$ cat src/rtl/dmem_responder.sv
// LC-3b MEM-stage data memory responder with programmable wait states.
// Define DMEM_RANGE_CHECK_EN to add mem_err for out-of-range addresses.
module dmem_responder #(
   parameter int DEPTH_WORDS = 256,
   parameter int LATENCY     = 2
) (
   input  logic        clk,
   input  logic        reset_n,
   input  logic [15:0] mem_address,
   input  logic [15:0] mem_wdata,
   input  logic        mem_read,
   input  logic        mem_write,
   input  logic [1:0]  mem_byte_enable,
   output logic        mem_resp,
`ifdef DMEM_RANGE_CHECK_EN
   output logic        mem_err,
`endif
   output logic [15:0] mem_rdata
);

   localparam int IW = $clog2(DEPTH_WORDS);

   typedef enum logic [1:0] {
      S_IDLE,
      S_WAIT,
      S_RESP
   } state_e;

   state_e        state_q, state_d;
   logic [3:0]    cnt_q, cnt_d;
   logic          resp_q, resp_d;
   logic [15:0]   rdata_q, rdata_d;
   logic [15:0]   mem_q [DEPTH_WORDS];

   logic [IW-1:0] idx;
   logic          req;
   logic          enter;
   logic          oor;
   logic          we_lo;
   logic          we_hi;

   assign req = mem_read | mem_write;
   assign idx = mem_address[IW:1];

`ifdef DMEM_RANGE_CHECK_EN
   logic err_q, err_d;
   assign oor = (mem_address >> (IW + 1)) != 16'h0000;
`else
   assign oor = 1'b0;
`endif

   always_comb begin
      state_d = state_q;
      cnt_d   = cnt_q;
      unique case (state_q)
         S_IDLE: begin
            if (req) begin
               if (LATENCY == 1) begin
                  state_d = S_RESP;
               end else begin
                  cnt_d   = 4'(LATENCY - 2);
                  state_d = S_WAIT;
               end
            end
         end
         S_WAIT: begin
            if (!req) begin
               state_d = S_IDLE;
            end else if (cnt_q == 4'd0) begin
               state_d = S_RESP;
            end else begin
               cnt_d = cnt_q - 4'd1;
            end
         end
         S_RESP: state_d = S_IDLE;
         default: state_d = S_IDLE;
      endcase
   end

   // The array is touched only on the edge that enters RESP.
   always_comb begin
      enter   = (state_d == S_RESP);
      resp_d  = enter;
      rdata_d = rdata_q;
      if (enter && mem_read) begin
         rdata_d = oor ? 16'h0000 : mem_q[idx];
      end
      we_lo = enter & mem_write & mem_byte_enable[0] & ~oor & reset_n;
      we_hi = enter & mem_write & mem_byte_enable[1] & ~oor & reset_n;
`ifdef DMEM_RANGE_CHECK_EN
      err_d = enter & oor;
`endif
   end

   always_ff @(posedge clk or negedge reset_n) begin
      if (!reset_n) begin
         state_q <= S_IDLE;
         cnt_q   <= 4'd0;
         resp_q  <= 1'b0;
         rdata_q <= 16'h0000;
`ifdef DMEM_RANGE_CHECK_EN
         err_q   <= 1'b0;
`endif
      end else begin
         state_q <= state_d;
         cnt_q   <= cnt_d;
         resp_q  <= resp_d;
         rdata_q <= rdata_d;
`ifdef DMEM_RANGE_CHECK_EN
         err_q   <= err_d;
`endif
      end
   end

   always_ff @(posedge clk) begin
      if (we_lo) begin
         mem_q[idx][7:0] <= mem_wdata[7:0];
      end
      if (we_hi) begin
         mem_q[idx][15:8] <= mem_wdata[15:8];
      end
   end

   assign mem_resp  = resp_q;
   assign mem_rdata = rdata_q;
`ifdef DMEM_RANGE_CHECK_EN
   assign mem_err   = err_q;
`endif

endmodule

$ cat config.mk
export PLATFORM = ihp-sg13g2
export DESIGN_NAME = dmem_responder
export DESIGN_NICKNAME = d
export VERILOG_FILES = /design/src/rtl/dmem_responder.sv
export SDC_FILE = /design/constraint.sdc
export NUM_CORES = 2
export LEC_CHECK = 0
export CAP_MARGIN = 5
export CELL_PAD_IN_SITES_DETAIL_PLACEMENT = 1
export CELL_PAD_IN_SITES_GLOBAL_PLACEMENT = 1
export CORE_ASPECT_RATIO = 1.2
export CORE_MARGIN = 22
export CORE_UTILIZATION = 50
export CTS_BUF_LIST = sg13g2_buf_8 sg13g2_buf_16
export CTS_CLUSTER_DIAMETER = 50
export DETAILED_ROUTE_END_ITERATION = 7
export DONT_BUFFER_PORTS = 1
export PLACE_DENSITY_LB_ADDON = 0.1
export SETUP_SLACK_MARGIN = 0.3
export SYNTH_ARGS = -nofsm -noshare
export SYNTH_HDL_FRONTEND = slang
export SYNTH_SLANG_ARGS = --single-unit
export TNS_END_PERCENT = 100
$ cat constraint.sdc
create_clock -name clk -period 4.2 [get_ports clk]
set_clock_uncertainty 0.1 [all_clocks]
set_input_delay 0.84 -clock clk [delete_from_list [all_inputs] [get_ports clk]]
set_output_delay 0.84 -clock clk [all_outputs]
set_load 0.03 [all_outputs]
; Word-level counts from Yosys, hierarchy flattened
; Memory sizes are Yosys's and may differ from the RTL's. A register that Yosys moved wholly into a read port is not among the register bits.
; Index checks and enable logic that the tools add are counted.
[op_classes]
n_reduce_logical = 6
eq_ne = 5
add_sub_neg = 1
mux = 12
bitwise = 6
[ops]
columns = operator, count
row1 = two-way mux 4 bit, 3
row2 = case mux 4 bit (2 select lines), 1
row3 = two-way mux 2 bit, 3
row4 = "!= test 2 bit, second input constant", 3
row5 = AND 1 bit, 5
row6 = zero test 4 bit, 1
row7 = two-way mux 1 bit, 4
row8 = case mux 2 bit (2 select lines), 1
row9 = AND reduction 4 bit, 1
row10 = "subtractor 4 x 1 -> 4 bit, second input constant", 1
row11 = "== test 2 x 1 -> 1 bit, second input constant", 1
row12 = "== test 2 bit, second input constant", 1
row13 = zero test 2 bit, 1
row14 = nonzero test 2 bit, 1
row15 = logical AND 1 bit, 1
row16 = zero test 1 bit, 1
row17 = OR 1 bit, 1
[totals]
mem_bits_rw = 4096
input_bits = 38
wordCells = 34
regBits = 7
mem_count = 1
out_inout_bits = 17
[mem_list]
columns = name, words, width, rd, rd_ports_with_merged_regs, write_ports, line_no
row1 = mem_q, 256, 16, 1, 1, 1, 33  ; logic [15:0] mem_q [DEPTH_WORDS];

; Longest topological paths before layout
[logic_depth]
ltp_word = 10
mapped_depth = 14
mapped_depth_nobuf = 8

; Worst setup path after synthesis
; Ideal clock, no wire load.
[synth_timing]
path_type = in2reg
startpoint = input mem_address[2]
endpoint = register rdata_q[12], in the netlist mem_rdata[12], read port of mem_q
t_required_ns = 3.972
t_arrival_ns = 2.154
path_stages = 9
slack_ns = 1.818
cell_sequence = buf_8 -> buf_4 -> buf_2 -> buf_4 -> mux4_1 -> mux4_1 -> a221oi_1 -> and4_1 -> a22oi_1
[synth_rtl]
columns = element, line_no
row1 = "start, declared", 9  ; input logic [15:0] mem_address,
row2 = "end, declared", 32  ; logic [15:0] rdata_q, rdata_d;

==> impl_metrics.tcl <==
set metrics [dict create \
    start_util_pct 50.1 \
    ys_warn_count 1 \
    grt_usage_pct 13.7 \
    rsz0062_at_grt "no" \
    nWellTaps 0 \
    antenna_found_initial 44 \
    grt_pass1_vias 126000 \
    finalSetupTns_ps 0 \
    place_congestion 0.490 \
    ant_nets 0 \
    cts_root_buf "buf_16" \
    fin_util_pct 60.3 \
    worst_slew_pin_slew_ps 890 \
    ios 55 \
    worstPathArrival_ps 4180 \
    cts_tree "done" \
    max_cap_violations 0 \
    rrSetupSlack_ps 1310 \
    rows 245 \
    wirelength_um 867000 \
    r2r-end "mem_q[209][2]$_DFFE_PP_" \
    drive_gt1_share_pct 14.0 \
    reg2reg_from "mem_resp$_DFF_PN0_" \
    io_buffers 0 \
    die_w_um 817 \
    netlist_area_mm2 0.359 \
    drv_slew 0 \
    ys.flop_type "dfrbpq_1" \
    finalHoldViolCount 0 \
    dieArea_mm2 0.794 \
    clkSinkCount 4118 \
    dpl_cell_area_mm2 0.390 \
    area_growth_pct 20.2 \
    drt-wirelength-per-cell_um 47.5 \
    grt_overflow_total 0 \
    endpoint_kind "register" \
    netlist_instances 12800 \
    cp.required_ps 4550 \
    finalSetupViolations 0 \
    ys_seq_area_share_pct 56.2 \
    vdd_ir_drop_max_uv 6890 \
    cp-endpoint "mem_rdata[5]$_DFFE_PN0P_" \
    p_per_area_mw_per_mm2 237 \
    final_nets 17900 \
    outcome "complete, but fails checks" \
    ys_types 41 \
    critPathKind "in2reg" \
    hold_slack_ps 187 \
    place_hpwl_um 624000 \
    hp-class "reg2reg" \
    firstDrtPassIters 6 \
    syn_avg_cell_area_um2 28.1 \
    drt_iter0_markers 7406 \
    drv_fanout 6 \
    yosys_register_bits 4118 \
    clockBufferDepth 5 \
    crit_fanout 44 \
    min_period_over_period_pct 91.3 \
    period_needed_ps 3830 \
    grt_max_degree 257 \
    p_leak_nw 19700 \
    route.detailed.drc 0 \
    setup_slack_ps 367 \
    clk_latency_ps 580 \
    die_h_um 972 \
    fin_area_mm2 0.431 \
    grt_pass1_wl_um 1200000 \
    rr_worst_depth 10 \
    num_vias 117000 \
    place_worst_setup_slack_ps -1590 \
    cts-htree-levels 7 \
    core_area_mm2 0.716 \
    setup.worst_path.start "mem_address[1]" \
    avgViaCountPerCell 6.42 \
    startpoint_type "input pin" \
    violations "max-fanout violations" \
    fmax_mhz 261 \
    path_clk_slew_ps 20 \
    cts_made_buffers 791 \
    maxSlewHeadroom_pct 64.5 \
]
==> Yosys cell counts, types with 66 or more instances <==
master       n  area [µm²]
mux2_1    4234       76800
dfrbpq_1  4118      202000
mux4_1    1020       38900
buf_4      435        6310
buf_1      411        2980
nor2_2     381        4150
buf_8      355        8370
buf_2      241        2190
a22oi_1    240        2600
nor2_1     205        1490
o21ai_1    184        1670
nand2b_1   179        1620
nand2_1    152        1100
nand3_1    134        1220
a21oi_1     81         735
buf_16      66        2990
==> stage by stage <==
| step | power, mW | cells |
|---|---|---|
| floorplan | 57.0 | 16900 |
| global placement | 57.7 | 17000 |
| detailed placement | 57.7 | 17100 |
| CTS | 102 | 18200 |
| global route | 104 | 18200 |
| finish | 102 | 18200 |
==> worst min path at each step <==
| stage | start | endpoint | slack [ps] | cells past startpoint |
|---|---|---|---|---|
| floorplan | cnt_q[3]$_DFFE_PN0P_ | cnt_q[3]$_DFFE_PN0P_ | 170 | 1 |
| finish | cnt_q[3]$_DFFE_PN0P_ | cnt_q[3]$_DFFE_PN0P_ | 190 | 1 |
| global placement | cnt_q[3]$_DFFE_PN0P_ | cnt_q[3]$_DFFE_PN0P_ | 180 | 1 |
| CTS | reset_n | cnt_q[1]$_DFFE_PN0P_ | 10 | 0 |
| detailed placement | cnt_q[3]$_DFFE_PN0P_ | cnt_q[3]$_DFFE_PN0P_ | 180 | 1 |
| global route | reset_n | cnt_q[1]$_DFFE_PN0P_ | 2 | 0 |
==> cell families after synthesis <==
kind of cell | after synthesis | share of synthesized area (%)
flops | 4118 | 56.2
buf+inv | 1596 | 6.67
mux | 5254 | 32.2
other cells | 1 | 0.00202
simple gates | 1239 | 3.22
compound gates | 565 | 1.63
==> where the power goes <==
part	total [mW]	internal (mW)	switching [mW]
registers	53.9	53.6	0.299
logic	3.46	1.63	1.83
clock network	44.6	30.6	14.0
total	102	85.9	16.1
==> repair_timing <==
| item | 4_1_cts | 5_1_grt |
|---|---|---|
| hold endpoints to repair | 3 | 0 |
| setup buffers | 0 | 1 |
| hold buffers | 1 | 0 |
| pin swaps | 3 | 3 |
| resized for setup | 29 | 27 |
| endpoints found under the setup margin | 4112 | 342 |
==> layout make-up <==
type                       count  area, µm²
tie                         4096      29700
sequential                  4118     202000
antenna                        8       43.5
multi-input combinational   7058     133000
inverter                      23        129
fill                       37900     284000
clock buffer                 907      39900
timing repair buffer        1808      25100
clock inverter               215       1420
==> worst max-delay path, stage by stage <==
cell,delay [ps]
buf_8,60
buf_1,150
buf_1,330
buf_1,350
buf_8,200
buf_1,300
buf_1,320
buf_1,370
mux4_1,390
a22oi_1,200
nand3_1,140
a22oi_1,130
nor2_1,60
nor4_1,240
a21oi_1,70
==> sequential cells by signal, indices dropped and copies added (netlist names) <==
name	count
state_q	1
mem_rdata	16
mem_q	4096
mem_resp	1
cnt_q	4
==> cells in the final DEF, fill, tap and decap left out, drive strengths merged <==
cell / instances
o21ai: 184
mux2: 4234
antennanp: 8
nand3: 134
tiehi: 4096
a22oi: 240
nor2b: 22
a21oi: 81
nand3b: 4
and3: 8
or2: 7
nand2: 163
nor4: 15
and2: 43
nand4: 49
or3: 3
or4: 3
mux4: 1020
dfrbpq: 4118
nor3: 18
a221oi: 52
and4: 4
inv: 238
nor2: 586
buf: 2714
nand2b: 180
dlygate4sd3: 1
a21o: 8
==> metal layers <==
layer | up-vias | track usage (%) | wire, µm
Metal1 | 57600 | - | -
Metal2 | 57000 | 35.1 | 478000
Metal3 | 2429 | 20.5 | 356000
Metal4 | 48 | 0.661 | 32500
Metal5 | - | 0.00798 | 607
No activity file was read; power rests on OpenSTA's default activity.
